This run uses the IHP SG13G2 PDK with a modified .lib file. The gates' delay, capacitance and power values were changed, so the results differ from those of the original IHP SG13G2. The other PDK files (.lef, .gds, wire RC) are unchanged.

[src/rtl/regfile_write_arbiter_pkg.sv]
// rtl/regfile_write_arbiter_pkg.sv - shared register-file write types and widths
package regfile_pkg;

  localparam int REG_ADDR_W = 5;
  localparam int DATA_W     = 32;

  typedef struct packed {
    logic [REG_ADDR_W-1:0] rd;
    logic [DATA_W-1:0]     data;
  } reg_wr_t;

endpackage

[src/rtl/regfile_write_arbiter_if.sv]
// rtl/regfile_write_arbiter_if.sv - writeback, UART and register-file write signal bundle
interface regfile_write_arbiter_if #(
  parameter int FIFO_DEPTH = 4
);
  import regfile_pkg::*;

  localparam int CNT_W = $clog2(FIFO_DEPTH) + 1;

  logic                  wb_valid;
  logic [REG_ADDR_W-1:0] wb_rd;
  logic [DATA_W-1:0]     wb_data;
  logic                  wb_stall;

  logic                  uart_valid;
  logic [REG_ADDR_W-1:0] uart_rd;
  logic [DATA_W-1:0]     uart_data;
  logic                  uart_ready;

  logic                  RegWrite;
  logic                  UART_write_enable;
  logic [REG_ADDR_W-1:0] rw;
  logic [DATA_W-1:0]     write_data;
  logic [CNT_W-1:0]      fifo_count;

  // Request side: writeback stage and UART loader.
  modport master (
    output wb_valid, wb_rd, wb_data, uart_valid, uart_rd, uart_data,
    input  wb_stall, uart_ready, RegWrite, UART_write_enable, rw, write_data, fifo_count
  );

  // Arbiter side.
  modport slave (
    input  wb_valid, wb_rd, wb_data, uart_valid, uart_rd, uart_data,
    output wb_stall, uart_ready, RegWrite, UART_write_enable, rw, write_data, fifo_count
  );

endinterface

[src/rtl/regfile_write_arbiter_sync_fifo.sv]
// rtl/regfile_write_arbiter_sync_fifo.sv - power-of-two synchronous FIFO for buffered UART writes
module sync_fifo #(
  parameter int  DEPTH = 4,
  parameter type T     = regfile_pkg::reg_wr_t
) (
  input  logic                   clk,
  input  logic                   reset,
  input  logic                   push_i,
  input  T                       din_i,
  input  logic                   pop_i,
  output T                       dout_o,
  output logic                   full_o,
  output logic                   empty_o,
  output logic [$clog2(DEPTH):0] count_o
);

  localparam int            AW       = $clog2(DEPTH);
  localparam logic [AW:0]   FULL_CNT = (AW + 1)'(DEPTH);

  T              mem_q [DEPTH];
  logic [AW-1:0] wr_ptr_q, rd_ptr_q;
  logic [AW:0]   count_q;
  logic          do_push, do_pop;

  // A full FIFO refuses pushes even when a pop frees a slot in the same cycle.
  assign do_push = push_i & ~full_o;
  assign do_pop  = pop_i & ~empty_o;
  assign full_o  = (count_q == FULL_CNT);
  assign empty_o = (count_q == '0);
  assign count_o = count_q;
  assign dout_o  = mem_q[rd_ptr_q];

  // Pointers and occupancy; pointers wrap naturally because DEPTH is a power of two.
  always_ff @(posedge clk) begin
    if (!reset) begin
      wr_ptr_q <= '0;
      rd_ptr_q <= '0;
      count_q  <= '0;
    end else begin
      if (do_push) wr_ptr_q <= wr_ptr_q + 1'b1;
      if (do_pop)  rd_ptr_q <= rd_ptr_q + 1'b1;
      count_q <= count_q + {{AW{1'b0}}, do_push} - {{AW{1'b0}}, do_pop};
    end
  end

  // Storage array; contents are don't-care until written.
  always_ff @(posedge clk) begin
    if (do_push) mem_q[wr_ptr_q] <= din_i;
  end

endmodule

[src/rtl/regfile_write_arbiter.sv]
// rtl/regfile_write_arbiter.sv - register-file write port arbiter between writeback and UART loader
module regfile_write_arbiter
  import regfile_pkg::*;
#(
  parameter int FIFO_DEPTH   = 4,
  parameter int STARVE_LIMIT = 8
) (
  input logic                    clk,
  input logic                    reset,
  regfile_write_arbiter_if.slave bus
);

  localparam int             SW         = $clog2(STARVE_LIMIT + 1);
  localparam logic [SW-1:0]  STARVE_MAX = SW'(STARVE_LIMIT);

  reg_wr_t               fifo_head, uart_req, grant_req;
  logic                  fifo_full, fifo_empty;
  logic                  push, ue, starved, grant_wb, grant_uart;
  logic [SW-1:0]         starve_q, starve_d;
  logic                  reg_we_q, reg_we_d, uart_we_q, uart_we_d;
  logic [REG_ADDR_W-1:0] rw_q, rw_d;
  logic [DATA_W-1:0]     wdata_q, wdata_d;

  assign uart_req = '{rd: bus.uart_rd, data: bus.uart_data};
  assign bus.uart_ready = reset & ~fifo_full;
  assign push = bus.uart_valid & bus.uart_ready;

  sync_fifo #(
    .DEPTH (FIFO_DEPTH),
    .T     (reg_wr_t)
  ) u_fifo (
    .clk     (clk),
    .reset   (reset),
    .push_i  (push),
    .din_i   (uart_req),
    .pop_i   (grant_uart),
    .dout_o  (fifo_head),
    .full_o  (fifo_full),
    .empty_o (fifo_empty),
    .count_o (bus.fifo_count)
  );

  // Writeback wins unless a waiting UART entry has used up its patience.
  assign ue         = ~fifo_empty;
  assign starved    = ue & (starve_q == STARVE_MAX);
  assign grant_wb   = bus.wb_valid & ~starved;
  assign grant_uart = ue & (~bus.wb_valid | starved);
  assign bus.wb_stall = reset & bus.wb_valid & ~grant_wb;
  assign grant_req  = grant_uart ? fifo_head : '{rd: bus.wb_rd, data: bus.wb_data};

  // Starvation counter and output-stage next state; r0 writes are consumed silently.
  always_comb begin
    starve_d  = starve_q;
    reg_we_d  = 1'b0;
    uart_we_d = 1'b0;
    rw_d      = rw_q;
    wdata_d   = wdata_q;
    if (!ue || grant_uart) begin
      starve_d = '0;
    end else if (grant_wb && starve_q != STARVE_MAX) begin
      starve_d = starve_q + 1'b1;
    end
    if ((grant_wb || grant_uart) && grant_req.rd != '0) begin
      reg_we_d  = 1'b1;
      uart_we_d = grant_uart;
      rw_d      = grant_req.rd;
      wdata_d   = grant_req.data;
    end
  end

  // State register; reset drops any in-flight write on the same edge.
  always_ff @(posedge clk) begin
    if (!reset) begin
      starve_q  <= '0;
      reg_we_q  <= 1'b0;
      uart_we_q <= 1'b0;
      rw_q      <= '0;
      wdata_q   <= '0;
    end else begin
      starve_q  <= starve_d;
      reg_we_q  <= reg_we_d;
      uart_we_q <= uart_we_d;
      rw_q      <= rw_d;
      wdata_q   <= wdata_d;
    end
  end

  assign bus.RegWrite          = reg_we_q;
  assign bus.UART_write_enable = uart_we_q;
  assign bus.rw                = rw_q;
  assign bus.write_data        = wdata_q;

endmodule

[src/flat_wrapper.sv]
// flat-port wrapper written by rule: the top's interface ports become plain ports
module regfile_write_arbiter_flat import regfile_pkg::*;
#(
  parameter int FIFO_DEPTH   = 4,
  parameter int STARVE_LIMIT = 8
)
  (clk, reset, bus_wb_valid, bus_wb_rd, bus_wb_data, bus_uart_valid, bus_uart_rd, bus_uart_data, bus_wb_stall, bus_uart_ready, bus_RegWrite, bus_UART_write_enable, bus_rw, bus_write_data, bus_fifo_count);
  regfile_write_arbiter_if #(.FIFO_DEPTH(FIFO_DEPTH)) bus_i ();
  input logic clk;
  input logic reset;
  input wire logic [$bits(bus_i.wb_valid)-1:0] bus_wb_valid;
  input wire logic [$bits(bus_i.wb_rd)-1:0] bus_wb_rd;
  input wire logic [$bits(bus_i.wb_data)-1:0] bus_wb_data;
  input wire logic [$bits(bus_i.uart_valid)-1:0] bus_uart_valid;
  input wire logic [$bits(bus_i.uart_rd)-1:0] bus_uart_rd;
  input wire logic [$bits(bus_i.uart_data)-1:0] bus_uart_data;
  output wire logic [$bits(bus_i.wb_stall)-1:0] bus_wb_stall;
  output wire logic [$bits(bus_i.uart_ready)-1:0] bus_uart_ready;
  output wire logic [$bits(bus_i.RegWrite)-1:0] bus_RegWrite;
  output wire logic [$bits(bus_i.UART_write_enable)-1:0] bus_UART_write_enable;
  output wire logic [$bits(bus_i.rw)-1:0] bus_rw;
  output wire logic [$bits(bus_i.write_data)-1:0] bus_write_data;
  output wire logic [$bits(bus_i.fifo_count)-1:0] bus_fifo_count;
  assign bus_i.wb_valid = bus_wb_valid;
  assign bus_i.wb_rd = bus_wb_rd;
  assign bus_i.wb_data = bus_wb_data;
  assign bus_i.uart_valid = bus_uart_valid;
  assign bus_i.uart_rd = bus_uart_rd;
  assign bus_i.uart_data = bus_uart_data;
  assign bus_wb_stall = bus_i.wb_stall;
  assign bus_uart_ready = bus_i.uart_ready;
  assign bus_RegWrite = bus_i.RegWrite;
  assign bus_UART_write_enable = bus_i.UART_write_enable;
  assign bus_rw = bus_i.rw;
  assign bus_write_data = bus_i.write_data;
  assign bus_fifo_count = bus_i.fifo_count;
  regfile_write_arbiter #(.FIFO_DEPTH(FIFO_DEPTH), .STARVE_LIMIT(STARVE_LIMIT)) u_core (.clk(clk), .reset(reset), .bus(bus_i));
endmodule
[config.mk]
export PLATFORM = ihp-sg13g2
export DESIGN_NAME = regfile_write_arbiter_flat
export DESIGN_NICKNAME = d
export VERILOG_FILES = /design/src/rtl/regfile_write_arbiter_pkg.sv /design/src/rtl/regfile_write_arbiter_if.sv /design/src/rtl/regfile_write_arbiter_sync_fifo.sv /design/src/rtl/regfile_write_arbiter.sv /design/src/flat_wrapper.sv
export SDC_FILE = /design/constraint.sdc
export NUM_CORES = 1
export LEC_CHECK = 0
export BUFFER_PORTS_ARGS = -buffer_cell sg13g2_buf_4
export CAP_MARGIN = 10
export CORE_ASPECT_RATIO = 0.9
export CORE_UTILIZATION = 50
export DETAILED_ROUTE_END_ITERATION = 7
export GPL_ROUTABILITY_DRIVEN = 0
export LIB_FILES = /design/modified/sg13g2_stdcell_typ_1p20V_25C.lib
export PLACE_DENSITY = 0.77
export SYNTH_ARGS = -nofsm -noshare
export SYNTH_HDL_FRONTEND = slang
export SYNTH_HIERARCHICAL = 1
export SYNTH_SLANG_ARGS = --single-unit
[constraint.sdc]
create_clock -name clk -period 2.1 [get_ports clk]
set_input_delay 0.21 -clock clk [delete_from_list [all_inputs] [get_ports clk]]
set_output_delay 0.21 -clock clk [all_outputs]
set_load 0.05 [all_outputs]
[ihp-sg13g2_excerpts/config.mk]
# Some lines of ihp-sg13g2/config.mk
# A value set with ?= is a default, which the design's own settings replace.
export DONT_USE_CELLS += \
sg13g2_lgcp_1 \
sg13g2_sighold \
sg13g2_slgcp_1 \
sg13g2_dfrbp_2
export IO_PLACER_V ?= Metal2
export IO_PLACER_H ?= Metal3
export CORE_MARGIN ?= 17.5
export PLACE_DENSITY ?= 0.65
export MIN_ROUTING_LAYER    ?= Metal2
export MAX_ROUTING_LAYER    ?= Metal5
[ihp-sg13g2_excerpts/tech.lef]
# Some lines of ihp-sg13g2/lef/sg13g2_tech.lef
LAYER Metal1
  TYPE ROUTING ;
  DIRECTION HORIZONTAL ;
  PITCH 0.42 ;
  WIDTH 0.16 ;
END Metal1
LAYER Metal2
  TYPE ROUTING ;
  DIRECTION VERTICAL ;
  PITCH 0.48 ;
  WIDTH 0.20 ;
END Metal2
LAYER Metal3
  TYPE ROUTING ;
  DIRECTION HORIZONTAL ;
  PITCH 0.42 ;
  WIDTH 0.20 ;
END Metal3
LAYER Metal4
  TYPE ROUTING ;
  DIRECTION VERTICAL ;
  PITCH 0.48 ;
  WIDTH 0.20 ;
END Metal4
LAYER Metal5
  TYPE ROUTING ;
  DIRECTION HORIZONTAL ;
  PITCH 0.42 ;
  WIDTH 0.20 ;
END Metal5
# Some lines of ihp-sg13g2/lef/sg13g2_stdcell.lef
SITE CoreSite
  CLASS CORE ;
  SIZE 0.48 BY 3.78 ;
END CoreSite
[ihp-sg13g2_excerpts/setRC.tcl]
# Some lines of ihp-sg13g2/setRC.tcl
# Resistance in kohm and capacitance in pF, per um of wire. Final timing uses extracted values instead.
set_layer_rc -layer Metal2 -resistance 2.53519E-03 -capacitance 1.69121E-04
set_layer_rc -layer Metal3 -resistance 1.54329E-03 -capacitance 1.82832E-04
set_layer_rc -layer Metal4 -resistance 6.31424E-04 -capacitance 1.66454E-04
set_layer_rc -layer Metal5 -resistance 6.84051E-04 -capacitance 8.57431E-05
set_wire_rc -signal -resistance 2.07259E-03 -capacitance 1.73072E-04
set_wire_rc -clock -resistance 2.48603E-03 -capacitance 1.44812E-04
[ihp-sg13g2_excerpts/modified/cells.lib]
/* modified .lib (not the original values) */
/* An excerpt, not the whole library; the values are the modified ones that the flow read. Cells:
   for some kinds of gate, the type with the most total area after synthesis (run 1). Some cells of
   the worst setup path after layout (run 1) are included. Some of that path's arcs have their delay
   table, with only the index points near the path's slews and loads. Of an arc's conditions, only
   those that set its delay on the path are kept. Further tables are examples, with their first few
   index points only. Other cells, attributes and tables are omitted. */
/* /design/modified/sg13g2_stdcell_typ_1p20V_25C.lib (modified) */
library (sg13g2_stdcell_typ_1p20V_25C) {
  delay_model : table_lookup;
  capacitive_load_unit (1,pf);
  leakage_power_unit : "1pW";
  time_unit : "1ns";
  voltage_unit : "1V";
  input_threshold_pct_fall : 50;
  input_threshold_pct_rise : 50;
  nom_voltage : 1.2;
  output_threshold_pct_fall : 50;
  output_threshold_pct_rise : 50;
  slew_lower_threshold_pct_fall : 20;
  slew_lower_threshold_pct_rise : 20;
  slew_upper_threshold_pct_fall : 80;
  slew_upper_threshold_pct_rise : 80;
  power_lut_template (POWER_7x7ds1) {
    variable_1 : input_transition_time;
    variable_2 : total_output_net_capacitance;
  }
  lu_table_template (TIMING_DELAY_7x7ds1) {
    variable_1 : input_net_transition;
    variable_2 : total_output_net_capacitance;
  }
  power_lut_template (passive_POWER_7x1ds1) {
    variable_1 : input_transition_time;
  }
  cell (sg13g2_a221oi_1) {
    area : 14.5152;
    cell_leakage_power : 138.913;
    pin (Y) {
      direction : "output";
      function : "!((A1*A2)+(B1*B2)+C1)";
      timing () {
        related_pin : "A1";
        timing_sense : negative_unate;
        timing_type : combinational;
        when : "(A2 * B1 * !B2 * !C1)";
        cell_rise (TIMING_DELAY_7x7ds1) {
          index_1 ("0.0186, 0.0966");
          index_2 ("0.001, 0.0234");
          values ( \
            "0.129216, 0.371893", \
            "0.163516, 0.408738" \
          );
        }
      }
      internal_power () {
        related_pin : "C1";
        rise_power (POWER_7x7ds1) {
          index_1 ("0.0186, 0.0966");
          index_2 ("0.001, 0.0234, 0.039");
          values ( \
            "0.00584287, 0.00633276, 0.00633439", \
            "0.00561823, 0.00595808, 0.0060123" \
          );
        }
      }
    }
    pin (A1) {
      direction : "input";
      capacitance : 0.00311488;
    }
    pin (A2) {
      direction : "input";
      capacitance : 0.00315259;
    }
    pin (B1) {
      direction : "input";
      capacitance : 0.00307076;
    }
    pin (B2) {
      direction : "input";
      capacitance : 0.00317162;
    }
    pin (C1) {
      direction : "input";
      capacitance : 0.0029987;
    }
  }
  cell (sg13g2_and2_1) {
    area : 9.072;
    cell_leakage_power : 74.3094;
    pin (X) {
      direction : "output";
      function : "(A*B)";
      timing () {
        related_pin : "A";
        timing_sense : positive_unate;
        timing_type : combinational;
        cell_rise (TIMING_DELAY_7x7ds1) {
          index_1 ("0.0186, 0.0966");
          index_2 ("0.001, 0.0234");
          values ( \
            "0.0576788, 0.117521", \
            "0.0856839, 0.146373" \
          );
        }
      }
    }
    pin (A) {
      direction : "input";
      capacitance : 0.00322905;
    }
    pin (B) {
      direction : "input";
      capacitance : 0.00322087;
    }
  }
  cell (sg13g2_buf_1) {
    area : 7.2576;
    pin (X) {
      direction : "output";
      function : "A";
      timing () {
        related_pin : "A";
        timing_sense : positive_unate;
        timing_type : combinational;
        cell_rise (TIMING_DELAY_7x7ds1) {
          index_1 ("0.174, 0.3294");
          index_2 ("0.039, 0.0648, 0.108");
          values ( \
            "0.2122, 0.283416, 0.402387", \
            "0.243724, 0.314619, 0.433451" \
          );
        }
      }
    }
    pin (A) {
      direction : "input";
      capacitance : 0.00255763;
    }
  }
  cell (sg13g2_buf_8) {
    area : 23.5872;
    cell_leakage_power : 540.298;
    pin (X) {
      direction : "output";
      function : "A";
    }
    pin (A) {
      direction : "input";
      capacitance : 0.00967933;
    }
  }
  cell (sg13g2_dfrbpq_1) {
    area : 48.9888;
    cell_leakage_power : 275.679;
    pin (Q) {
      direction : "output";
      function : "IQ";
      timing () {
        related_pin : "CLK";
        timing_sense : non_unate;
        timing_type : rising_edge;
        cell_rise (TIMING_DELAY_7x7ds1) {
          index_1 ("0.0186, 0.0966");
          index_2 ("0.039, 0.0648, 0.108");
          values ( \
            "0.333739, 0.424295, 0.574918", \
            "0.381949, 0.472054, 0.622776" \
          );
        }
      }
    }
    pin (CLK) {
      direction : "input";
      capacitance : 0.00373907;
      internal_power () {
        rise_power (passive_POWER_7x1ds1) {
          index_1 ("0.0186, 0.0966, 0.174");
          values ( \
            "0.012041, 0.0116199, 0.0116487" \
          );
        }
      }
    }
    pin (D) {
      direction : "input";
      capacitance : 0.00191649;
    }
    pin (RESET_B) {
      direction : "input";
      capacitance : 0.00686699;
    }
    ff (IQ,IQN) {
      clear : "RESET_B'";
      clocked_on : "CLK";
      next_state : "D";
    }
  }
  cell (sg13g2_inv_1) {
    area : 5.4432;
    cell_leakage_power : 63.0032;
    pin (Y) {
      direction : "output";
      function : "!(A)";
      timing () {
        related_pin : "A";
        timing_sense : negative_unate;
        timing_type : combinational;
        cell_rise (TIMING_DELAY_7x7ds1) {
          index_1 ("0.0186, 0.0966, 0.174");
          index_2 ("0.001, 0.0234");
          values ( \
            "0.0302301, 0.124798", \
            "0.0585551, 0.187247", \
            "0.0727052, 0.236714" \
          );
        }
      }
    }
    pin (A) {
      direction : "input";
      capacitance : 0.0030395;
    }
  }
  cell (sg13g2_mux2_1) {
    area : 18.144;
    cell_leakage_power : 187.218;
    pin (X) {
      direction : "output";
      function : "(!S*A0)+(S*A1)";
      internal_power () {
        related_pin : "S";
        rise_power (POWER_7x7ds1) {
          index_1 ("0.0186, 0.0966");
          index_2 ("0.001, 0.0234");
          values ( \
            "0.0169736, 0.0176853", \
            "0.0168028, 0.0174784" \
          );
        }
      }
    }
    pin (A0) {
      direction : "input";
      capacitance : 0.00308641;
    }
    pin (A1) {
      direction : "input";
      capacitance : 0.00320192;
    }
    pin (S) {
      direction : "input";
      capacitance : 0.00560584;
    }
  }
  cell (sg13g2_mux4_1) {
    area : 38.1024;
    pin (X) {
      direction : "output";
      function : "(A0*(!S0*!S1))+(A1*(S0*!S1))+(A2*(!S0*S1))+(A3*(S0*S1))";
      timing () {
        related_pin : "S1";
        timing_sense : negative_unate;
        timing_type : combinational;
        when : "(A1 * !A3 * S0)";
        cell_fall (TIMING_DELAY_7x7ds1) {
          index_1 ("0.0966, 0.174, 0.3294");
          index_2 ("0.001, 0.0234, 0.039");
          values ( \
            "0.175568, 0.273503, 0.322391", \
            "0.202973, 0.29988, 0.348343", \
            "0.239884, 0.336872, 0.385277" \
          );
        }
      }
    }
    pin (A0) {
      direction : "input";
      capacitance : 0.00308846;
    }
    pin (A1) {
      direction : "input";
      capacitance : 0.00306331;
    }
    pin (A2) {
      direction : "input";
      capacitance : 0.00308697;
    }
    pin (A3) {
      direction : "input";
      capacitance : 0.00315552;
    }
    pin (S0) {
      direction : "input";
      capacitance : 0.00915615;
    }
    pin (S1) {
      direction : "input";
      capacitance : 0.00557004;
    }
  }
  cell (sg13g2_nand3_1) {
    area : 9.072;
    cell_leakage_power : 93.2877;
    pin (Y) {
      direction : "output";
      function : "!(A*B*C)";
      timing () {
        related_pin : "A";
        timing_sense : negative_unate;
        timing_type : combinational;
        cell_rise (TIMING_DELAY_7x7ds1) {
          index_1 ("0.0186, 0.0966");
          index_2 ("0.001, 0.0234");
          values ( \
            "0.0294614, 0.102795", \
            "0.0566883, 0.152223" \
          );
        }
      }
    }
    pin (A) {
      direction : "input";
      capacitance : 0.00365731;
    }
    pin (B) {
      direction : "input";
      capacitance : 0.00382205;
    }
    pin (C) {
      direction : "input";
      capacitance : 0.00378355;
    }
  }
  cell (sg13g2_nor3_1) {
    area : 9.072;
    cell_leakage_power : 55.1488;
    pin (Y) {
      direction : "output";
      function : "!(A+B+C)";
      timing () {
        related_pin : "C";
        timing_sense : negative_unate;
        timing_type : combinational;
        cell_fall (TIMING_DELAY_7x7ds1) {
          index_1 ("0.0966, 0.174, 0.3294");
          index_2 ("0.001, 0.0234");
          values ( \
            "0.0512173, 0.128998", \
            "0.0645951, 0.16609", \
            "0.0812142, 0.221292" \
          );
        }
      }
    }
    pin (A) {
      direction : "input";
      capacitance : 0.00273999;
    }
    pin (B) {
      direction : "input";
      capacitance : 0.00275026;
    }
    pin (C) {
      direction : "input";
      capacitance : 0.00263787;
    }
  }
  cell (sg13g2_o21ai_1) {
    area : 9.072;
    cell_leakage_power : 74.7176;
    pin (Y) {
      direction : "output";
      function : "!((A1+A2)*B1)";
      timing () {
        related_pin : "A1";
        timing_sense : negative_unate;
        timing_type : combinational;
        cell_rise (TIMING_DELAY_7x7ds1) {
          index_1 ("0.0186, 0.0966");
          index_2 ("0.001, 0.0234");
          values ( \
            "0.0601573, 0.201264", \
            "0.0858135, 0.230429" \
          );
        }
      }
    }
    pin (A1) {
      direction : "input";
      capacitance : 0.00414701;
    }
    pin (A2) {
      direction : "input";
      capacitance : 0.00410894;
    }
    pin (B1) {
      direction : "input";
      capacitance : 0.00394784;
    }
  }
  cell (sg13g2_or2_1) {
    area : 9.072;
    cell_leakage_power : 73.5328;
    pin (X) {
      direction : "output";
      function : "(A+B)";
      timing () {
        related_pin : "A";
        timing_sense : positive_unate;
        timing_type : combinational;
        cell_rise (TIMING_DELAY_7x7ds1) {
          index_1 ("0.0186, 0.0966, 0.174");
          index_2 ("0.001, 0.0234");
          values ( \
            "0.0620034, 0.134575", \
            "0.102883, 0.176031", \
            "0.129247, 0.20335" \
          );
        }
      }
    }
    pin (A) {
      direction : "input";
      capacitance : 0.00249344;
    }
    pin (B) {
      direction : "input";
      capacitance : 0.00232009;
    }
  }
  cell (sg13g2_tiehi) {
    area : 7.2576;
    cell_leakage_power : 34.259;
    pin (L_HI) {
      direction : "output";
      function : "1";
    }
  }
  cell (sg13g2_xnor2_1) {
    area : 14.5152;
    cell_leakage_power : 118.808;
    pin (Y) {
      direction : "output";
      function : "!(A^B)";
      timing () {
        related_pin : "A";
        timing_sense : non_unate;
        timing_type : combinational;
        cell_rise (TIMING_DELAY_7x7ds1) {
          index_1 ("0.0186, 0.0966, 0.174");
          index_2 ("0.001, 0.0234");
          values ( \
            "0.0723468, 0.247932", \
            "0.108977, 0.290715", \
            "0.131733, 0.327668" \
          );
        }
      }
    }
    pin (A) {
      direction : "input";
      capacitance : 0.0075332;
    }
    pin (B) {
      direction : "input";
      capacitance : 0.00681834;
    }
  }
}
# results with the modified .lib
* After elaboration in Yosys (flattened, before gate mapping) *
Memory sizes are Yosys's and may differ from the RTL's. A register that Yosys moved wholly into a read port is not among the register bits.
Cells that the tools add are included.

storage, ports and cells
  register bits = 50
  bits in writable memories = 148
  input bits = 78
  output and inout bits = 44
  memories kept = 1

memory list
  memory               depth  bits a word  read ports  clocked after memory_dff  wr ports  line                                   source
  u_core.u_fifo.mem_q  4      37           1           1                         1         regfile_write_arbiter_sync_fifo.sv:20  T mem_q [DEPTH];

operators by class
  add/sub/neg operators = 5
  equality and inequality tests = 3
  multiplexer cells = 6
  bitwise operators = 16
  reductions and logical operators = 8

operators with widths
  operator                                                       count
  37-bit 2-to-1 mux                                              1
  1-bit bitwise AND                                              9
  1-bit inverter                                                 6
  5-bit nonzero test                                             1
  2-bit by 1-bit adder with 2-bit output, second input constant  2
  4-bit by 1-bit adder with 4-bit output, second input constant  1
  4-bit equality test, second input constant                     1
  2-bit 2-to-1 mux                                               2
  4-bit != test, second input constant                           1
  3-bit by 1-bit adder with 3-bit output                         1
  3-bit equality test, second input constant                     1
  3-bit zero test                                                1
  1-bit 2-to-1 mux                                               3
  3-bit by 1-bit subtractor with 3-bit output                    1
  1-bit logical AND                                              2
  1-bit logical OR                                               2
  2-bit AND reduction                                            1
  2-bit OR reduction                                             1
  1-bit OR                                                       1

* Longest topological paths before layout *
Gate-level depths: netlist (run 1).

  depth after elaboration = 9
  mapped depth = 11
  mapped depth without buffers = 8

* Cells and area by module *
Netlist (run 1), hierarchy kept.

modules (own cells, without submodules)
  module                 instances  cells each  area an instance (µm²)
  sync_fifo              1          419         12,885.9
  regfile_write_arbiter  1          295         4,672.0

* Worst setup path before layout (run 1) *
Ideal clock, no wire load.

  path kind = reg-to-reg
  from = reg u_core.u_fifo.count_q[0] (netlist: u_core/u_fifo/count_o[0])
  to = mem u_core/u_fifo/mem_q[3][10] (netlist bit)
  library setup time = 152 ps
  data arrival time = 2,008 ps
  required time = 1,948 ps
  slack = -60 ps
  cell stages (with the launch flop) = 12
  buffers on the path = 4
  cell sequence = dfrbpq_1 -> buf_16 -> nand2b_2 -> nor2_1 -> nor2_1 -> and2_1 -> o21ai_1 -> buf_4 -> or3_2 -> buf_16 -> buf_16 -> mux2_1

on the way
  word-level cells in the longest chain between the ends = 7

RTL lines
  item                                    line                                   source
  start, declared                         regfile_write_arbiter_sync_fifo.sv:22  logic [AW:0] count_q;
  start signal, assigned                  regfile_write_arbiter_sync_fifo.sv:42  count_q <= count_q + {{AW{1'b0}}, do_push} - {{AW{1'b0}}, do_pop};
  3-bit equality test                     regfile_write_arbiter_sync_fifo.sv:28  assign full_o = (count_q == FULL_CNT);
  net u_core.fifo_full                    regfile_write_arbiter.sv:17            logic fifo_full, fifo_empty;
  1-bit inverter                          regfile_write_arbiter.sv:25            assign bus.uart_ready = reset & ~fifo_full;
  1-bit bitwise AND                       regfile_write_arbiter.sv:25
  net bus_uart_ready                      flat_wrapper.sv:18                     output wire logic [$bits(bus_i.uart_ready)-1:0] bus_uart_ready;
  1-bit bitwise AND                       regfile_write_arbiter.sv:26            assign push = bus.uart_valid & bus.uart_ready;
  net u_core.push                         regfile_write_arbiter.sv:18            logic push, ue, starved, grant_wb, grant_uart;
  1-bit bitwise AND                       regfile_write_arbiter_sync_fifo.sv:26  assign do_push = push_i & ~full_o;
  1-bit 2-to-1 mux                        regfile_write_arbiter_sync_fifo.sv:48  if (do_push) mem_q[wr_ptr_q] <= din_i;
  1-bit 2-to-1 mux (not written as such)  regfile_write_arbiter_sync_fifo.sv:48
  end, declared                           regfile_write_arbiter_sync_fifo.sv:20

The timed path passes the listed nets, and every way through them passes these cells.

* The excerpt's cells in the synthesized netlist (run 1) *
cells by type
  cell              count  area of all instances (µm²)
  dfrbpq_1          200    9,797.8
  mux2_1            148    2,685.3
  mux4_1            37     1,409.8
  a221oi_1          69     1,001.5
  buf_8             15     353.8
  nor3_1            36     326.6
  inv_1             41     223.2
  buf_1             27     196.0
  nand3_1           11     99.8
  xnor2_1           4      58.1
  o21ai_1           5      45.4
  and2_1            4      36.3
  or2_1             3      27.2
  tiehi             2      14.5
  other types (20)  112    1,282.7
  all cells         714    17,557.8

* Slew, load and delay along the final worst setup path (run 1) *
Loads are pin plus wire capacitance. Wire resistance can move a delay away from a plain table lookup.

start of the path
  path kind = reg-to-reg
  launch clock arrival = 0.3867 ns

arc by arc
  cell      arc       edge in and out  wire delay to the input (ns)  input slew (ns)  load capacitance (pF)  arc delay (ns)  arrival at the output (ns)
  dfrbpq_1  CLK -> Q  rise -> rise     0.0000                        0.0298           0.0461                 0.3651          0.7518
  buf_1     A -> X    rise -> rise     0.0003                        0.2414           0.0711                 0.3131          1.0652
  buf_1     A -> X    rise -> rise     0.0015                        0.2904           0.0638                 0.3031          1.3697
  buf_1     A -> X    rise -> rise     0.0020                        0.2616           0.0678                 0.3082          1.6800
  mux4_1    S1 -> X   rise -> fall     0.0014                        0.2774           0.0074                 0.2550          1.9364
  a221oi_1  A1 -> Y   fall -> rise     0.0001                        0.0719           0.0048                 0.1938          2.1303
  nor3_1    C -> Y    rise -> fall     0.0000                        0.1560           0.0035                 0.0720          2.2024

at the end point
  data arrival time = 2.2024 ns
  required time = 2.3274 ns
  slack = 0.1250 ns

# results with the modified .lib
==> results of run 1 <==
cell type report:
cell class	instances	area share, %
Sequential cell	200	44.0
Multi-Input combinational cell	403	29.3
Timing Repair Buffer	227	11.9
Clock buffer	57	7.28
Tie cell	200	6.52
Inverter	41	1.00
metal layers:
layer   GRT usage, %  up-vias  part of all wire [%]  wire length (um)
Metal1             -     3509                     -                 -
Metal2          22.0     3056                    52             17900
Metal3          15.3      105                    46             15700
Metal4         0.125        0                   1.7               572
Metal5             0        -                     0                 0
registers in the layout, indices dropped and copies added, names as in the netlist, named ones only:
| signal | count |
|---|---|
| u_core/u_fifo/mem_q | 148 |
| u_core/bus.write_data | 32 |
| u_core/bus.rw | 5 |
| u_core/starve_q | 4 |
| u_core/u_fifo/count_o | 3 |
| u_core/u_fifo/rd_ptr_q | 2 |
| u_core/u_fifo/wr_ptr_q | 2 |
| u_core/bus.RegWrite | 1 |
| u_core/bus.UART_write_enable | 1 |
cell usage after synthesis (5+ instances only):
| master | number | area [um2] |
|---|---|---|
| sg13g2_dfrbpq_1 | 200 | 9800 |
| sg13g2_mux2_1 | 148 | 2690 |
| sg13g2_a221oi_1 | 69 | 1000 |
| sg13g2_a21oi_1 | 41 | 372 |
| sg13g2_inv_1 | 41 | 223 |
| sg13g2_mux4_1 | 37 | 1410 |
| sg13g2_nor3_1 | 36 | 327 |
| sg13g2_buf_1 | 27 | 196 |
| sg13g2_buf_2 | 16 | 145 |
| sg13g2_buf_8 | 15 | 354 |
| sg13g2_nor2_1 | 14 | 102 |
| sg13g2_nand3_1 | 11 | 99.8 |
| sg13g2_buf_16 | 5 | 227 |
| sg13g2_buf_4 | 5 | 72.6 |
| sg13g2_o21ai_1 | 5 | 45.4 |
report_power, final:
| group | switching [mW] | internal (mW) |
|---|---|---|
| Sequential | 0.257 | 6.52 |
| Clock | 1.37 | 2.72 |
| Combinational | 0.479 | 0.978 |
| Total | 2.10 | 10.2 |
worst max-delay path: stages (launching register included):
cell and delay (ps):
sg13g2_dfrbpq_1 370, sg13g2_buf_1 310, sg13g2_buf_1 300, sg13g2_buf_1 310, sg13g2_mux4_1 250, sg13g2_a221oi_1 190
sg13g2_nor3_1 70
worst max path at each step:
stage	depth (start not counted)	startpoint	end
3_5_place_dp	8	u_core/u_fifo/count_o[0]	u_core/u_fifo/mem_q[0][17]
6_report	6	flip-flop	u_core/bus.write_data[13]
4_1_cts	8	u_core/u_fifo/count_o[0]	u_core/u_fifo/mem_q[0][17]
2_1_floorplan	10	u_core/u_fifo/count_o[0]	u_core/u_fifo/count_o[2]
3_3_place_gp	6	flip-flop	u_core/bus.write_data[16]
5_1_grt	6	flip-flop	u_core/bus.write_data[19]
logic make-up (layout without fill, tap and decap cells):
| kind of cell | Yosys count | count (layout) | share of synthesized area, % |
|---|---|---|---|
| flops | 200 | 200 | 55.8 |
| mux | 185 | 185 | 23.3 |
| compound gates | 118 | 118 | 8.27 |
| buf+inv | 109 | 325 | 6.93 |
| simple gates | 92 | 92 | 4.93 |
| xor+xnor | 8 | 8 | 0.661 |
| other cells | 2 | 200 | 0.0827 |
what timing repair did:
action | in CTS | in global routing
hold endpoints to repair | 1 | 0
setup buffers | 0 | 1
resized for setup | 0 | 1
hold buffers | 1 | 0
endpoints found under the setup margin | 0 | 54
==> results.txt, run 1 <==
----------------------------------------------------
[Run status]
  Failing checks ... max-fanout violations
  Run status ... finished, violations left

[Timing]
  Clock skew after layout ... just under 10 ps
  Number of max-fanout violations in the final report ... 1
  Final count of negative-setup-slack endpoints ... 0
  RSZ-0062 raised after global routing ... no
  Post-Route Setup TNS ... 0 ps
  Final Hold Slack ... slightly below 60 ps
  Number of max-slew violations in the final report ... 0
  Minimum period implied by the final worst setup slack ... 1980 ps
  Max-slew headroom ... about 82%
  Final period util ... between 90% and 100%
  Number of hold violations in the final report ... 0
  Minimum setup slack in the final design ... ~120 ps
  Worst Max-Slew Pin Slew ... 451 ps
  Fmax ... about 510 MHz

[Synthesis]
  Register bit count reported by yosys ... 200
  Number of warnings reported in the yosys synthesis log ... 5
  Summed instance area of the synthesized netlist ... between 15000 and 20000 um2
  Synth Instances ... around 700
  Most used flip-flop cell after synthesis ... sg13g2_dfrbpq_1
  Share of the yosys chip area belonging to registers ... 55.8%
  Distinct cell type count of the synthesized netlist ... 34
  Post-Synthesis Mean Instance Area ... 24.6 um2

[Power]
  Worst-case vdd ir drop ... roughly 7000 uV
  PwrDens ... approximately 550 nW/um2
  Leakage power of the design ... 565 nW
  Final Total Pwr ... ~12 mW

[Floorplanning]
  Cell row count ... 46
  Floorplan die area ... 49500 um2
  Height of the chip ... between 200 and 250 um
  Tapcell Cnt ... 0
  Count of boundary I/O pins ... approximately 120
  Horizontal die dimension ... ~230 um
  Area of the core ... 34200 um2
  Starting Density ... 51.3%

[Route]
  Iteration-0 DRC count of the detailed router ... roughly 330
  Vias post-DR ... 6670
  Count of unresolved DRC violations after routing ... 0
  Drt wl/cell ... 30.3 um
  Total Wirelength ... roughly 34000 um
  Detail Route Antenna Nets ... 0
  DR vias/cell ... 5.91
  DRT Pass-1 Iters ... 4

[Final layout]
  Sequential cell area in the final layout ... 9800 um2
  Finished Core Util ... between 60% and 70%
  Post-route cell area ... around 22000 um2
  Count of inserted antenna diode cells ... 0
  Share of cells above drive strength 1 ... 18.4%
  Area occupied by multi-input gates ... between 6000 and 7000 um2
  Net total in the final layout ... 1200
  Post-route insts no fill ... 1128
  Fillers ... approximately 1600
  Area Growth Syn to Fin ... 26.8%
  Commonest non-fill, non-tap cells in the layout ... sg13g2_dfrbpq_1 (200), sg13g2_tiehi (200), sg13g2_mux2_1 (148)

[Clock network]
  Cell at the root of the clock tree ... sg13g2_buf_8
  Max clock buf depth ... 3
  Clock net sink count ... 200
  H-tree level count ... 5
  Register clock-pin slew on the reported worst setup and hold paths ... about 30 ps
  Clock latency reported for the late side of the worst-skew pair ... 390 ps
  TritonCTS clock tree ... built
  Num CTS Buffers ... around 50

[GRT]
  Grt total ovfl ... 0
  Largest net degree at the start of global routing ... 17
  Wire length of the first global-routing pass ... approximately 52000 um
  Number of antenna violations at the first check in global routing ... 0
  Global routing usage summed across all routing layers ... 9.17%
  Number of global-route vias before repair ... slightly above 7000

[Worst setup path]
  Capture instance of the worst register-to-register path ... u_core/bus.write_data[13]
  Cell depth of the worst flop-to-flop path ... 6
  Worst EP required ... between 2000 and 2500 ps
  Endpoint arrival time on the critical path ... 2200 ps
  Slack of the worst reg-to-reg path ... between 100 and 150 ps
  Kind of end point of the critical path ... flip-flop
  Maximum fanout along the worst path ... 8
  Worst setup path category ... reg -> reg
  Worst Setup Start Kind ... flip-flop

[Job]
  Max_cap viols ... 0

[Placement]
  Worst slack at placement ... ~98 ps
  Placed standard-cell area ... about 21000 um2
  Input/output buffers ... 121
  DP Cell Count ... ~1100
  Detailed placement HPWL ... about 26000 um

[Min path]
  Hold-critical path depth ... 2
  Hold path endpoint ... u_core/u_fifo/mem_q[1][28]
  Worst Hold Launch ... bus_uart_data[28]
  Worst min-delay path category ... in -> reg

----------------------------------------------------
(Power assumes the default switching activity.)
==> run 2, diff against run 1 <==
Settings changed: MAX_ROUTING_LAYER from default to Metal4.
# results with the modified .lib
==> results.txt, run 2 (synthesis gave the netlist of run 1 again) <==
----------------------------------------------------
[Run status]
  Run status ... finished, violations left
  Failing checks ... max-fanout violations

[Clock network]
  Max clock buf depth ... 3
  Num CTS Buffers ... 49
  Clock net sink count ... 200
  H-tree level count ... 5
  Register clock-pin slew on the reported worst setup and hold paths ... 30 ps
  Clock latency reported for the late side of the worst-skew pair ... slightly below 400 ps
  Cell at the root of the clock tree ... sg13g2_buf_8
  TritonCTS clock tree ... built

[Timing]
  Minimum period implied by the final worst setup slack ... 1950 ps
  Final period util ... between 90% and 100%
  Final count of negative-setup-slack endpoints ... 0
  Number of hold violations in the final report ... 0
  Max-slew headroom ... between 80% and 90%
  Clock skew after layout ... just under 9 ps
  Number of max-slew violations in the final report ... 0
  Post-Route Setup TNS ... 0 ps
  Worst Max-Slew Pin Slew ... between 400 and 500 ps
  Fmax ... just over 500 MHz
  Final Hold Slack ... 62.6 ps
  Number of max-fanout violations in the final report ... 1
  RSZ-0062 raised after global routing ... no

[GRT]
  Largest net degree at the start of global routing ... 17
  Number of global-route vias before repair ... roughly 7200
  Global routing usage summed across all routing layers ... roughly an eighth
  Wire length of the first global-routing pass ... approximately 52000 um
  Grt total ovfl ... 0
  Number of antenna violations at the first check in global routing ... 0

[Route]
  Wire length on Metal3 ... roughly 16000 um
  Vias post-DR ... 6622
  Iteration-0 DRC count of the detailed router ... 303
  Drt wl/cell ... approximately 30 um
  Metal4 wire length ... about 630 um
  Total Wirelength ... approximately 34000 um
  Wire length on Metal2 ... about 18000 um
  Count of unresolved DRC violations after routing ... 0
  Detail Route Antenna Nets ... 0
  DR vias/cell ... just under 6
  Top routing layer in use ... Metal4
  DRT Pass-1 Iters ... 7

[Final layout]
  Commonest non-fill, non-tap cells in the layout ... sg13g2_dfrbpq_1 (200), sg13g2_tiehi (200), sg13g2_mux2_1 (148)
  Net total in the final layout ... between 1000 and 1500
  Top register by number of flip-flops ... u_core/u_fifo/mem_q
  Area Growth Syn to Fin ... 26.8%
  Post-route cell area ... 22300 um2
  Number of flip-flops in the largest register ... ~150
  Share of cells above drive strength 1 ... a little under a fifth
  Count of inserted antenna diode cells ... 0
  Fillers ... 1606

[Worst setup path]
  CP Launch Point ... u_core/u_fifo/count_o[0]
  End point of the critical path ... u_core/u_fifo/mem_q[3][8]
  Kind of end point of the critical path ... flip-flop
  Launch point of the worst reg-to-reg path ... u_core/u_fifo/count_o[0]
  Worst Setup Start Kind ... flip-flop
  Slack of the worst reg-to-reg path ... 150 ps
  Capture instance of the worst register-to-register path ... u_core/u_fifo/mem_q[3][8]
  Worst EP required ... between 2000 and 2500 ps
  Worst setup path category ... reg -> reg
  Cell depth of the worst flop-to-flop path ... 8
  Endpoint arrival time on the critical path ... around 2200 ps
  Maximum fanout along the worst path ... 8

[Floorplanning]
  Height of the chip ... around 210 um
  Floorplan die area ... around 49000 um2
  Tapcell Cnt ... 0
  Starting Density ... 51.3%
  Area of the core ... around 34000 um2
  Cell row count ... 46
  Horizontal die dimension ... 233 um
  Count of boundary I/O pins ... approximately 120

[Power]
  Fraction of power consumed by the clock network ... 33.1%
  Cell internal pwr ... approximately 10 mW
  Net switching power ... around 2.1 mW
  Net Sw Frac ... 17.0%
  Sequential share of power ... about 55%
  PwrDens ... around 550 nW/um2
  Combinational Power Share ... between 10% and 20%
  Leakage power of the design ... between 500 and 600 nW
  Worst-case vdd ir drop ... 7030 uV

[Job]
  Max_cap viols ... 0

[Min path]
  Worst min-delay path category ... in -> reg

[Placement]
  Detailed placement HPWL ... between 20000 and 30000 um
  Input/output buffers ... about 120
  Placed standard-cell area ... just over 20000 um2

----------------------------------------------------
run 2: worst max-delay path: stages, from the launching register on:
cell and delay [ps]:
sg13g2_dfrbpq_1 270, sg13g2_nand2b_2 140, sg13g2_nor2_1 50, sg13g2_nor2_2 80
sg13g2_and2_1 150, sg13g2_o21ai_1 250, sg13g2_or3_2 370, sg13g2_buf_1 240
sg13g2_mux2_1 240
run 2: metal layers:
layer / GRT usage, % / vias to the layer above
Metal1: - / 3503
Metal2: 22.1 / 2994
Metal3: 15.2 / 125
Metal4: 0.125 / 0
Metal5: - / -
run 2: metrics by stage:
| step | worst slack [ps] | std cells | power (mW) | util [%] |
|---|---|---|---|---|
| after global routing | 11.9 | 1128 | 12.6 | 65.1 |
| after floorplan | 116 | 912 | 7.87 | - |
| after detailed placement | 97.8 | 1069 | 8.27 | 60.2 |
| after global placement | 161 | 1069 | 8.23 | 60.2 |
| final | 152 | 1128 | 12.3 | 65.1 |
| after CTS | 85.5 | 1127 | 12.3 | 65.0 |
run 2: cell type report:
cell class,instances,area (um2),area share (%)
clock buffer,57,1620,7.27
inverter,41,223,1.00
multi-input combinational,403,6540,29.3
sequential,200,9800,44.0
tie,200,1450,6.52
timing repair buffer,227,2640,11.9
run 2: worst min-delay path by stage:
| stage | start | to | slack, ps | cells after the start |
|---|---|---|---|---|
| after floorplan | reset | u_core/u_fifo/count_o[1] | 310 | 2 |
| after global placement | u_core/u_fifo/mem_q[0][13] | u_core/u_fifo/mem_q[0][13] | 400 | 1 |
| after detailed placement | u_core/bus.rw[3] | u_core/bus.rw[3] | 400 | 2 |
| after CTS | bus_uart_data[19] | u_core/u_fifo/mem_q[3][19] | 30 | 2 |
| after global routing | bus_uart_data[2] | u_core/u_fifo/mem_q[3][2] | 10 | 2 |
| final | bus_uart_data[1] | u_core/u_fifo/mem_q[1][1] | 60 | 2 |
run 2: what timing repair did:
action / in CTS / in global routing
setup buffers: 0 / 1
hold buffers: 1 / 0
resized for setup: 0 / 2
setup endpoints to repair: 0 / 55
endpoints found under the hold margin: 1 / 0
run 2: power groups by stage:
stage | Sequential (mW) | Clock (mW) | Combinational [mW]
after global placement | 6.82 | 0 | 1.41
after detailed placement | 6.83 | 0 | 1.44
after CTS | 6.78 | 4.10 | 1.45
after floorplan | 6.81 | 0 | 1.05
after global routing | 6.83 | 4.26 | 1.54
final | 6.78 | 4.08 | 1.46
==> run 3, diff against run 2 <==
Settings changed: PLACE_DENSITY 0.77 to default, PLACE_DENSITY_LB_ADDON from default to 0.08.
# results with the modified .lib
==> results.txt, run 3 (synthesis gave the netlist of run 1 again) <==
----------------------------------------------------
[Worst setup path]
  Cell depth of the worst flop-to-flop path ... 8
  End point of the critical path ... u_core/bus.write_data[7]
  Worst Setup Start Kind ... flip-flop
  Slack of the worst reg-to-reg path ... about 180 ps
  Worst setup path category ... reg -> reg
  Capture instance of the worst register-to-register path ... u_core/bus.write_data[7]
  Maximum fanout along the worst path ... 8
  Endpoint arrival time on the critical path ... approximately 2100 ps
  Kind of end point of the critical path ... flip-flop
  Worst EP required ... roughly 2300 ps

[Timing]
  Post-Route Setup TNS ... 0 ps
  Number of max-slew violations in the final report ... 0
  Minimum period implied by the final worst setup slack ... 1920 ps
  Fmax ... between 500 and 600 MHz
  Final period util ... about nine tenths
  Final Hold Slack ... between 60 and 70 ps
  Final count of negative-setup-slack endpoints ... 0
  Worst Max-Slew Pin Slew ... just over 400 ps
  Max-slew headroom ... 83.8%
  Number of max-fanout violations in the final report ... 1
  Clock skew after layout ... about 7.4 ps
  RSZ-0062 raised after global routing ... no
  Minimum setup slack in the final design ... around 180 ps
  Number of hold violations in the final report ... 0

[GRT]
  Largest net degree at the start of global routing ... 17
  Number of antenna violations at the first check in global routing ... 0
  Grt total ovfl ... 0
  Number of global-route vias before repair ... about 7400
  Wire length of the first global-routing pass ... between 50000 and 60000 um
  Global routing usage summed across all routing layers ... roughly an eighth

[Route]
  DRT Pass-1 Iters ... 5
  Metal4 wire length ... ~630 um
  Iteration-0 DRC count of the detailed router ... about 380
  Detail Route Antenna Nets ... 0
  Total Wirelength ... between 30000 and 40000 um
  Wire length on Metal2 ... roughly 17000 um
  Count of unresolved DRC violations after routing ... 0
  Drt wl/cell ... roughly 30 um
  Vias post-DR ... between 6000 and 7000
  Wire length on Metal3 ... roughly 16000 um
  DR vias/cell ... just under 6

[Clock network]
  Max clock buf depth ... 3
  Cell at the root of the clock tree ... sg13g2_buf_8
  TritonCTS clock tree ... built
  Clock latency reported for the late side of the worst-skew pair ... about 390 ps
  Clock net sink count ... 200
  Register clock-pin slew on the reported worst setup and hold paths ... about 30 ps
  H-tree level count ... 5
  Num CTS Buffers ... 49

[Final layout]
  Count of inserted antenna diode cells ... 0
  Top register by number of flip-flops ... u_core/u_fifo/mem_q
  Fillers ... 1590
  Post-route insts no fill ... 1131
  Finished Core Util ... 65.3%
  Most frequent standard cell in the layout excluding fill and tap cells ... sg13g2_tiehi
  Net total in the final layout ... 1203
  Area Growth Syn to Fin ... 27.2%
  Number of flip-flops in the largest register ... 148
  Post-route cell area ... about 22000 um2
  Commonest non-fill, non-tap cells in the layout ... sg13g2_tiehi (200), sg13g2_dfrbpq_1 (199), sg13g2_mux2_1 (148)
  Share of cells above drive strength 1 ... 19.6%

[Placement]
  Placed standard-cell area ... around 21000 um2
  Worst slack at placement ... 63.4 ps
  DP Cell Count ... approximately 1100
  Detailed placement HPWL ... 25900 um
  Input/output buffers ... about 120

[Min path]
  Worst min-delay path category ... in -> reg

[Floorplanning]
  Floorplan die area ... between 40000 and 50000 um2
  Starting Density ... between 50% and 60%
  Cell row count ... 46
  Count of boundary I/O pins ... approximately 120
  Tapcell Cnt ... 0
  Horizontal die dimension ... between 200 and 250 um
  Area of the core ... approximately 34000 um2
  Height of the chip ... approximately 210 um

[Power]
  Net switching power ... roughly 2.1 mW
  Sequential share of power ... between 50% and 60%
  Cell internal pwr ... 10.2 mW
  Combinational Power Share ... 11.8%
  Leakage power of the design ... 568 nW
  PwrDens ... 551 nW/um2
  Net Sw Frac ... between 15 and 20%
  Worst-case vdd ir drop ... 10000 uV
  Final Total Pwr ... about 12 mW
  Fraction of power consumed by the clock network ... between 30% and 40%

[Job]
  Max_cap viols ... 0

[Run status]
  Failing checks ... max-fanout violations
  Run status ... finished, violations left

----------------------------------------------------
## run 3: cell count changes in the layout (fill, tap and decap cells not counted), sizes merged
cell,change
buf,+3
## run 3: layout make-up
type                    instances  area, um2  share of cell area, %
clock buffers                  57       1620                   7.26
inverters                      41        225                   1.01
multi-input cells             403       6540                   29.3
flip-flops and latches        200       9800                   43.9
tie cells                     200       1450                   6.50
repair buffers                230       2700                   12.1
## run 3: power by group through the flow
stage          logic, mW  registers, mW  clock network [mW]
2_1_floorplan       1.05           6.81                   0
3_3_place_gp        1.43           6.82                   0
3_5_place_dp        1.44           6.82                   0
4_1_cts             1.45           6.77                4.12
5_1_grt             1.55           6.82                4.28
6_report            1.45           6.77                4.08
## run 3: routing by layer
metal   global-route usage [%]  share of wire, %  vias to the layer above
Metal1                       -                 -                     3522
Metal2                    21.8                52                     3053
Metal3                    15.4                46                      107
Metal4                   0.107               1.9                        0
Metal5                       -                 0                        -
## run 3: critical path: stages (launching register included)
cell and delay (ps):
sg13g2_dfrbpq_2 350, sg13g2_mux4_1 390, sg13g2_nor4_1 180, sg13g2_nand2b_1 120, sg13g2_nand3_1 130, sg13g2_buf_2 160, sg13g2_buf_1 170, sg13g2_a221oi_1 130
sg13g2_nor3_1 110
## run 3: worst min path at each step
stage	from	end	slack, ps	cells past startpoint
CTS	bus_uart_data[4]	u_core/u_fifo/mem_q[3][4]	30	2
global placement	u_core/u_fifo/mem_q[1][2]	u_core/u_fifo/mem_q[1][2]	400	1
global route	bus_uart_data[5]	u_core/u_fifo/mem_q[3][5]	30	2
floorplan	reset	u_core/u_fifo/count_o[1]	310	2
detailed placement	u_core/bus.write_data[1]	u_core/bus.write_data[1]	400	2
finish	bus_uart_rd[2]	u_core/u_fifo/mem_q[1][34]	60	2
## run 3: what timing repair did
action                                 CTS  global route
hold buffers                             1             0
gates resized for setup                  0             4
setup endpoints to repair                0            70
endpoints found under the hold margin    1             0
setup buffers                            0             1
